==> src/rtl/vdp_cpu_port.sv <==
// vdp_cpu_port: CPU-side access controller for the VDP.
// Decodes Z80 control/data port strobes into VRAM writes, read-ahead
// prefetches, VDP register writes and CRAM writes. Drives the CPU port of
// the dual-port VRAM (synchronous read, one cycle latency).
module vdp_cpu_port (
  input  logic        clk,
  input  logic        reset,
  input  logic        ctrl_wr,
  input  logic        ctrl_rd,
  input  logic        data_wr,
  input  logic        data_rd,
  input  logic [7:0]  cpu_wrdata,
  output logic [7:0]  cpu_rddata,
  output logic        busy,
  input  logic [7:0]  status_in,
  output logic        status_rd,
  output logic [13:0] vram_addr,
  output logic [7:0]  vram_wrdata,
  output logic        vram_wren,
  input  logic [7:0]  vram_rddata,
  output logic        reg_wr,
  output logic [3:0]  reg_idx,
  output logic [7:0]  reg_data,
  output logic        cram_wr,
  output logic [4:0]  cram_addr,
  output logic [7:0]  cram_wrdata
);

  typedef enum logic [1:0] {
    IDLE     = 2'd0,
    PF_ADDR  = 2'd1,
    PF_LATCH = 2'd2
  } pf_state_t;

  // Code values carried in the top two bits of the second control byte.
  localparam logic [1:0] CODE_VRAM_RD = 2'd0;
  localparam logic [1:0] CODE_REG_WR  = 2'd2;
  localparam logic [1:0] CODE_CRAM_WR = 2'd3;

  pf_state_t   state_r;
  logic [13:0] addr_r;
  logic [1:0]  code_r;
  logic        first_r;
  logic [7:0]  latch_r;
  logic [7:0]  buffer_r;
  logic        busy_r;
  // A data write increments addr one cycle late so the write pulse still
  // sees the original address on vram_addr.
  logic        inc_pend_r;

  logic        take_cw_s;
  logic        take_dw_s;
  logic        take_dr_s;
  logic        take_cr_s;
  logic        second_byte_s;
  logic        start_pf_s;
  logic        reg_hit_s;
  logic [13:0] addr_base_s;

  // Strobe arbitration: one strobe per cycle in fixed priority, none while busy.
  always_comb begin
    take_cw_s = 1'b0;
    take_dw_s = 1'b0;
    take_dr_s = 1'b0;
    take_cr_s = 1'b0;
    if (!busy_r) begin
      take_cw_s = ctrl_wr;
      take_dw_s = data_wr & ~ctrl_wr;
      take_dr_s = data_rd & ~ctrl_wr & ~data_wr;
      take_cr_s = ctrl_rd & ~ctrl_wr & ~data_wr & ~data_rd;
    end else begin
      take_cw_s = 1'b0;
      take_dw_s = 1'b0;
      take_dr_s = 1'b0;
      take_cr_s = 1'b0;
    end
  end

  // Effective address this cycle (pending post-write increment applied) and
  // derived command decodes.
  always_comb begin
    addr_base_s = addr_r;
    if (inc_pend_r) begin
      addr_base_s = addr_r + 14'd1;
    end else begin
      addr_base_s = addr_r;
    end
    second_byte_s = take_cw_s & first_r;
    start_pf_s    = take_dr_s | (second_byte_s & (cpu_wrdata[7:6] == CODE_VRAM_RD));
    reg_hit_s     = second_byte_s & (cpu_wrdata[7:6] == CODE_REG_WR);
  end

  // Address/code/latch state, read-ahead buffer and prefetch FSM.
  always_ff @(posedge clk or posedge reset) begin
    if (reset) begin
      state_r    <= IDLE;
      addr_r     <= 14'd0;
      code_r     <= 2'd0;
      first_r    <= 1'b0;
      latch_r    <= 8'd0;
      buffer_r   <= 8'd0;
      busy_r     <= 1'b0;
      inc_pend_r <= 1'b0;
    end else begin
      addr_r     <= addr_base_s;
      inc_pend_r <= 1'b0;

      case (state_r)
        IDLE: begin
          if (start_pf_s) begin
            state_r <= PF_ADDR;
            busy_r  <= 1'b1;
          end else begin
            state_r <= IDLE;
            busy_r  <= 1'b0;
          end
        end
        PF_ADDR: begin
          state_r <= PF_LATCH;
          busy_r  <= 1'b1;
        end
        PF_LATCH: begin
          buffer_r <= vram_rddata;
          addr_r   <= addr_base_s + 14'd1;
          state_r  <= IDLE;
          busy_r   <= 1'b0;
        end
        default: begin
          state_r <= IDLE;
          busy_r  <= 1'b0;
        end
      endcase

      if (take_cw_s) begin
        if (!first_r) begin
          latch_r <= cpu_wrdata;
          addr_r  <= {addr_base_s[13:8], cpu_wrdata};
          first_r <= 1'b1;
        end else begin
          addr_r  <= {cpu_wrdata[5:0], addr_base_s[7:0]};
          code_r  <= cpu_wrdata[7:6];
          first_r <= 1'b0;
        end
      end else if (take_dw_s) begin
        buffer_r   <= cpu_wrdata;
        inc_pend_r <= 1'b1;
        first_r    <= 1'b0;
      end else if (take_dr_s || take_cr_s) begin
        first_r <= 1'b0;
      end else begin
        first_r <= first_r;
      end
    end
  end

  // Registered write/status pulses, their captured data, and read results.
  always_ff @(posedge clk or posedge reset) begin
    if (reset) begin
      vram_wren   <= 1'b0;
      vram_wrdata <= 8'd0;
      cram_wr     <= 1'b0;
      cram_addr   <= 5'd0;
      cram_wrdata <= 8'd0;
      reg_wr      <= 1'b0;
      reg_idx     <= 4'd0;
      reg_data    <= 8'd0;
      status_rd   <= 1'b0;
      cpu_rddata  <= 8'd0;
    end else begin
      vram_wren <= take_dw_s & (code_r != CODE_CRAM_WR);
      cram_wr   <= take_dw_s & (code_r == CODE_CRAM_WR);
      reg_wr    <= reg_hit_s;
      status_rd <= take_cr_s;

      if (take_dw_s) begin
        if (code_r == CODE_CRAM_WR) begin
          cram_addr   <= addr_base_s[4:0];
          cram_wrdata <= cpu_wrdata;
        end else begin
          vram_wrdata <= cpu_wrdata;
        end
      end

      if (reg_hit_s) begin
        reg_idx  <= cpu_wrdata[3:0];
        reg_data <= latch_r;
      end

      if (take_dr_s) begin
        cpu_rddata <= buffer_r;
      end else if (take_cr_s) begin
        cpu_rddata <= status_in;
      end
    end
  end

  assign vram_addr = addr_r;
  assign busy      = busy_r;

endmodule
==> config.mk <==
export PLATFORM = asap7
export DESIGN_NAME = vdp_cpu_port
export DESIGN_NICKNAME = d
export VERILOG_FILES = /design/src/rtl/vdp_cpu_port.sv
export SDC_FILE = /design/constraint.sdc
export NUM_CORES = 1
export LEC_CHECK = 0
export BUFFER_PORTS_ARGS = -buffer_cell BUFx4_ASAP7_75t_R
export CAP_MARGIN = 20
export CORE_ASPECT_RATIO = 1.25
export CORE_MARGIN = 1
export CORE_UTILIZATION = 51
export CORNER = TC
export CTS_CLUSTER_DIAMETER = 5
export DETAILED_ROUTE_END_ITERATION = 10
export PLACE_DENSITY = 0.78
export SYNTH_ARGS = -nofsm -noshare
export SYNTH_HDL_FRONTEND = slang
export SYNTH_SLANG_ARGS = --single-unit
==> constraint.sdc <==
# times in ps, capacitances in fF
create_clock -name clk -period 320 [get_ports clk]
set_input_delay 64 -clock clk [delete_from_list [all_inputs] [get_ports clk]]
set_output_delay 64 -clock clk [all_outputs]
set_load 5 [all_outputs]
==> impl_metrics.json, run 1 <==
{
  "post_drt_via_cell_ratio": 6.51,
  "drtPass1Iterations": 4,
  "use_m2": 0.225,
  "ys.flop_type": "DFFASRHQNx1",
  "max_freq_mhz": 3170,
  "drc": 0,
  "syn_area_per_cell_sq_um": 0.143,
  "die_x_um": 11.9,
  "yosysUniqueCellTypes": 29,
  "cpPeakStageDelay_ps": 69,
  "path_class": "reg2reg",
  "gp_congestion": 0.585,
  "drive_above_1_share": 0.407,
  "setup_violations": 0,
  "syn_to_final_growth_pct": 29.8,
  "critPathBufInv": 0,
  "grt_max_degree": 83,
  "track_usage": 0.101,
  "holdBufCountCts": 0,
  "yosys-top-cells-count": "INVx1, DFFASRHQNx1, OA21x2",
  "cp_top_family": "simple AND/OR/NAND/NOR gates",
  "grtUsagem3": 0.206,
  "ys_seq_area_frac": 0.496,
  "worst_slew_pin_slew_ps": 208,
  "cts_tree": "done",
  "required_ps": 366,
  "synth-seq-cells": 82,
  "peakVddDrop_v": 0.00675,
  "critPathArrivalTime_ps": 361,
  "path_clk_slew_ps": 25,
  "clock_latency_ps": 64,
  "grt-ovfl-total": 0,
  "wl_m4_um": 161,
  "drt-m2-wl_um": 457,
  "yosys.area.top_type": "DFFASRHQNx1",
  "drv_slew": 0,
  "finalHoldViolations": 0,
  "cp-end-kind": "flop",
  "row_count": 45,
  "cts-root-buf": "BUFx4",
  "chipHeight_um": 14.4,
  "route.m3.wl_um": 713,
  "via_count": 4756,
  "power_mw": 1.62,
  "critPathLaunchType": "flop",
  "core-area_sq_um": 120,
  "htreeDepth": 3,
  "critical-path-slowest-cell": "DFFASRHQNx1",
  "ys_warn_count": 1,
  "layoutNonFillerInstCount": 731,
  "ant_nets": 0,
  "drv_cap": 0,
  "fin_crit_ps": 316,
  "p_leak_nw": 59.2,
  "m4_usage": 0.0313,
  "worstPathMaxFanout": 3,
  "dp.final_hpwl_mm": 1.03,
  "clock-skew-final_ps": 3.89,
  "die-area_sq_um": 172,
  "netlist_area_sq_um": 62.7,
  "synth.area.top_cells": "DFFASRHQNx1, OA21x2, INVx1",
  "reg2reg_to": "vram_addr[13]$_DFF_PP0_",
  "dp_cells": 708,
  "nets": 666,
  "grt_pass1_vias": 4425,
  "initial_utilization": 0.522,
  "io-pin-count": 90,
  "fillers": 640,
  "outcome": "finished clean",
  "reg2reg_depth": 6,
  "hold_path.class": "in2async",
  "drtIter0Drc": 137,
  "wl_per_cell_um": 1.89,
  "grt_pass1_wl_mm": 2.18,
  "synthCells": 437,
  "final.period_utilization": 0.986,
  "top_usage_layer": "M2",
  "cts_buffers": 9,
  "synth_top_area_frac": 0.496,
  "worst_slew_margin_rel": 0.350,
  "antennaDiodeCount": 0,
  "path_cells": "XNOR2x2, OR4x1, OR5x1, OR5x1, XNOR2x2, AOI21x1",
  "r2r_slack_ps": 4,
  "finalWirelength_mm": 1.39,
  "yosysMostFrequentCell": "INVx1",
  "cts_buffer_depth": 2,
  "cts.sinks": 82,
  "ys_async_sr_fraction": 1.00,
  "rsz0062_at_grt": "true",
  "powerDensity_mw_per_mm2": 19900,
  "r2r_start": "inc_pend_r$_DFF_PP0_",
  "portBuffers": 89
}
per-stage QoR:
step | cell area [sq um] | hold WS [ps] | utilization | setup slack [ps] | setup TNS, ps
detailed placement | 79.0 | 61.2 | 0.658 | -6.39 | -7.88
global route | 81.4 | 28.0 | 0.678 | -1.53 | -2.56
global placement | 79.0 | 60.7 | 0.658 | -0.583 | -0.583
finish | 81.4 | 27.8 | 0.678 | 4.41 | 0
CTS | 80.8 | 31.6 | 0.673 | 0.755 | 0
floorplan | 66.2 | 58.6 | - | -25.0 | -66.8
cells by family after synthesis:
group,after synthesis,share of synthesized area
compound gates,111,0.198
xor+xnor,19,0.0493
buf+inv,110,0.0898
flops,82,0.496
other cells,1,0.000698
simple gates,114,0.166
final cells by class:
| class | count | area [sq um] | area share |
|---|---|---|---|
| inverters | 90 | 3.95 | 0.0485 |
| well taps | 90 | 2.62 | 0.0322 |
| flip-flops and latches | 82 | 31.1 | 0.382 |
| clock inverters | 3 | 0.248 | 0.00305 |
| multi-input cells | 244 | 26.0 | 0.319 |
| clock buffers | 13 | 1.47 | 0.0181 |
| tie cells | 82 | 3.59 | 0.0441 |
| repair buffers | 127 | 12.5 | 0.153 |
layout by cell type (no fill, tap or decap), drive strengths merged:
cell type  instances
BUF              140
INV               93
DFFASRHQN         82
TIEHI             82
OA21              47
NAND2             31
OR3               20
OR2               20
XNOR2             18
OA211             16
AOI21             15
AO21              14
OR4               11
AND3              10
AO222              8
AND2               7
NOR2               6
OAI21              6
OR5                6
AO32               2
AND4               2
XOR2               1
NOR3               1
OAI22              1
OA22               1
OA222              1
how the worst max path moves through the flow:
stage / to / start / slack (ps) / cells past startpoint
after floorplan: vram_addr[13]$_DFF_PP0_ / vram_addr[1]$_DFF_PP0_ / -25 / 9
after global placement: vram_addr[13]$_DFF_PP0_ / vram_addr[0]$_DFF_PP0_ / -0.6 / 6
after detailed placement: vram_addr[13]$_DFF_PP0_ / vram_addr[2]$_DFF_PP0_ / -6 / 6
after CTS: vram_addr[13]$_DFF_PP0_ / vram_addr[0]$_DFF_PP0_ / 0.8 / 6
after global routing: vram_addr[12]$_DFF_PP0_ / inc_pend_r$_DFF_PP0_ / -2 / 7
final: vram_addr[13]$_DFF_PP0_ / inc_pend_r$_DFF_PP0_ / 4 / 6
what timing repair did:
item | in CTS | in global routing
gates cloned | 0 | 0
pin swaps | 0 | 10
gates resized for setup | 1 | 0
endpoints found under the setup margin | 3 | 5
setup buffers | 0 | 7
power by group:
group / total (mW) / switching [mW] / internal [mW]
combinational: 0.882 / 0.456 / 0.426
sequential: 0.548 / 0.0712 / 0.477
clock: 0.192 / 0.105 / 0.0873
worst register-to-register path: cells and delay by family (launching register included):
| kind | cells | stage delay [ps] |
|---|---|---|
| AOI/OAI and AO/OA | 1 | 11 |
| xor gates and xnor gates | 2 | 73 |
| DFF | 1 | 69 |
| and+or+nand+nor | 3 | 143 |
routing by layer:
layer,part of all wire,vias up
M1,-,1750
M2,0.33,2623
M3,0.51,322
M4,0.12,61
M5,0.038,0
M6,0,0
M7,0,-
flip-flops by register name, summed over array words and instances (netlist names), 2 cells and up:
| signal | flops |
|---|---|
| state_r | 2 |
| cpu_rddata | 8 |
| reg_idx | 4 |
| cram_wrdata | 8 |
| buffer_r | 8 |
| reg_data | 8 |
| code_r | 2 |
| vram_addr | 14 |
| cram_addr | 5 |
| latch_r | 8 |
| vram_wrdata | 8 |
Note: power is estimated with default switching activity, not from simulation.
==> run 2, diff against run 1 <==
--- a/config.mk
+++ b/config.mk
@@ -9,11 +9,11 @@
 export CAP_MARGIN = 20
 export CORE_ASPECT_RATIO = 1.25
 export CORE_MARGIN = 1
-export CORE_UTILIZATION = 51
+export CORE_UTILIZATION = 55
 export CORNER = TC
 export CTS_CLUSTER_DIAMETER = 5
 export DETAILED_ROUTE_END_ITERATION = 10
-export PLACE_DENSITY = 0.78
+export PLACE_DENSITY = 0.8
 export SYNTH_ARGS = -nofsm -noshare
 export SYNTH_HDL_FRONTEND = slang
 export SYNTH_SLANG_ARGS = --single-unit
==> constraint.sdc (replaced) <==
# times in ps, capacitances in fF
create_clock -name clk -period 370 [get_ports clk]
set_input_delay 74 -clock clk [delete_from_list [all_inputs] [get_ports clk]]
set_output_delay 74 -clock clk [all_outputs]
set_load 5 [all_outputs]
==> run 2 against run 1 <==
Net effect: global-route usage grew 0.27 points; combinational power shrank 16%; via count shrank 1.4%; fmax shrank 6.4%; critical path depth is the same; sequential cell count is the same.
==> impl_metrics.json, run 2 (same netlist as run 1, synthesis figures left out) <==
{
  "cts.repair.resized": 0,
  "hold_path.class": "in2async",
  "path_class": "reg2reg",
  "track_usage": 0.104,
  "htreeDepth": 3,
  "core-area_sq_um": 110,
  "drc": 0,
  "worstPathMaxFanout": 8,
  "setup_tns_ps": 0,
  "final_common_cell": "BUFx4",
  "initial_utilization": 0.568,
  "path_clk_slew_ps": 25,
  "route.m3.wl_um": 711,
  "ant_nets": 0,
  "cts.sinks": 82,
  "antennaDiodeCount": 0,
  "pwr-share-comb": 0.537,
  "cts_tree": "done",
  "clock_latency_ps": 65,
  "drv_slew": 0,
  "worst_slew_margin_rel": 0.511,
  "rsz0062_at_grt": "false",
  "wl_m4_um": 144,
  "finalWirelength_mm": 1.36,
  "clock-skew-final_ps": 4.83,
  "p_leak_nw": 56.3,
  "grt_max_degree": 61,
  "drtIter0Drc": 93,
  "via_count": 4689,
  "critPathArrivalTime_ps": 383,
  "critical-path-slowest-cell": "DFFASRHQNx1",
  "powerDensity_mw_per_mm2": 17300,
  "post-cts-setup-buffers": 0,
  "worst_slew_pin_slew_ps": 157,
  "required_ps": 416,
  "layout_common_cells": "BUFx4, INVx1, DFFASRHQNx1, TIEHIx1, OA21x2",
  "r2r_start": "vram_addr[2]$_DFF_PP0_",
  "cts_buffers": 9,
  "cts_buffer_depth": 2,
  "p_clk_frac": 0.118,
  "die-area_sq_um": 161,
  "multiInputGateArea_sq_um": 25.9,
  "cpPeakStageDelay_ps": 72,
  "drv_cap": 0,
  "grt_pass1_vias": 4344,
  "path_common_cell": "OR4x1",
  "portBuffers": 89,
  "largest_register_ff_count": 14,
  "layoutNonFillerInstCount": 709,
  "gp_congestion": 0.568,
  "internal-power_uw": 835,
  "reg2reg_to": "vram_addr[13]$_DFF_PP0_",
  "p_seq_frac": 0.345,
  "fin_crit_ps": 337,
  "nets": 648,
  "fillers": 582,
  "finalHoldViolations": 0,
  "cp-end-kind": "flop",
  "final.period_utilization": 0.911,
  "holdBufCountCts": 0,
  "grt-ovfl-total": 0,
  "peakVddDrop_v": 0.00898,
  "io-pin-count": 90,
  "seq_area_sq_um": 31.1,
  "die_x_um": 11.5,
  "drtPass1Iterations": 4,
  "post_drt_via_cell_ratio": 6.61,
  "max_freq_mhz": 2970,
  "chipHeight_um": 13.9,
  "setup_slack_ps": 32.9,
  "reg2reg_depth": 6,
  "post-route-util": 0.722,
  "p_sw_uw": 543,
  "holdWs_ps": 32.9,
  "dp_cells": 693,
  "critPathLaunchType": "flop",
  "drive_above_1_share": 0.388,
  "r2r_slack_ps": 33,
  "wl_per_cell_um": 1.91,
  "pre_cts_ws_ps": 33.4,
  "grt_pass1_wl_mm": 2.15,
  "path_cells": "OR4x1, OR4x1, OR5x1, XNOR2x1, OA211x2, AOI21x1",
  "drt-m2-wl_um": 449,
  "outcome": "finished clean",
  "syn_to_final_growth_pct": 27.0,
  "row_count": 43,
  "dp.final_hpwl_mm": 1.01,
  "cts-root-buf": "BUFx4",
  "setup_violations": 0,
  "swShare": 0.394
}
-- run 2: stage by stage --
stage | cell area (sq um) | power [mW]
after floorplan | 66.2 | 1.01
after global placement | 78.0 | 1.21
after detailed placement | 78.0 | 1.22
after CTS | 79.7 | 1.38
after global routing | 79.7 | 1.42
final | 79.7 | 1.38
-- run 2: cell type report --
| class | instances | share of cell area |
|---|---|---|
| multi-input combinational | 244 | 0.326 |
| clock inverter | 3 | 0.00348 |
| tie | 82 | 0.0450 |
| sequential | 82 | 0.390 |
| clock buffer | 13 | 0.0178 |
| timing repair buffer | 109 | 0.137 |
| inverter | 90 | 0.0496 |
| tap | 86 | 0.0315 |
-- run 2: worst max-delay path by stage --
stage	to	cells after the start	from	slack, ps
detailed placement	vram_addr[13]$_DFF_PP0_	6	vram_addr[2]$_DFF_PP0_	33
global placement	vram_addr[13]$_DFF_PP0_	6	vram_addr[2]$_DFF_PP0_	38
global route	vram_addr[13]$_DFF_PP0_	6	vram_addr[5]$_DFF_PP0_	26
floorplan	vram_addr[13]$_DFF_PP0_	9	vram_addr[1]$_DFF_PP0_	16
finish	vram_addr[13]$_DFF_PP0_	6	vram_addr[2]$_DFF_PP0_	33
CTS	vram_addr[13]$_DFF_PP0_	6	vram_addr[2]$_DFF_PP0_	36
-- run 2: power groups by stage --
stage / Sequential (mW) / Clock, mW / Combinational (mW)
6_report: 0.476 / 0.163 / 0.739
5_1_grt: 0.482 / 0.172 / 0.767
4_1_cts: 0.476 / 0.164 / 0.742
3_5_place_dp: 0.484 / 0 / 0.738
3_3_place_gp: 0.481 / 0 / 0.733
2_1_floorplan: 0.476 / 0 / 0.532
-- run 2: worst max-delay path, delay by kind of cell (launching register included) --
| kind | cells | cell delay [ps] |
|---|---|---|
| xor gates and xnor gates | 1 | 27 |
| DFF | 1 | 72 |
| and+or+nand+nor | 3 | 170 |
| AOI/OAI and AO/OA | 2 | 48 |
-- run 2: routing by layer --
| metal | share of wire | vias up | global-route usage |
|---|---|---|---|
| M7 | 0 | - | 0 |
| M3 | 0.52 | 329 | 0.215 |
| M5 | 0.039 | 0 | 0.0313 |
| M1 | - | 1714 | - |
| M4 | 0.11 | 67 | 0.0280 |
| M6 | 0 | 0 | 0 |
| M2 | 0.33 | 2579 | 0.232 |
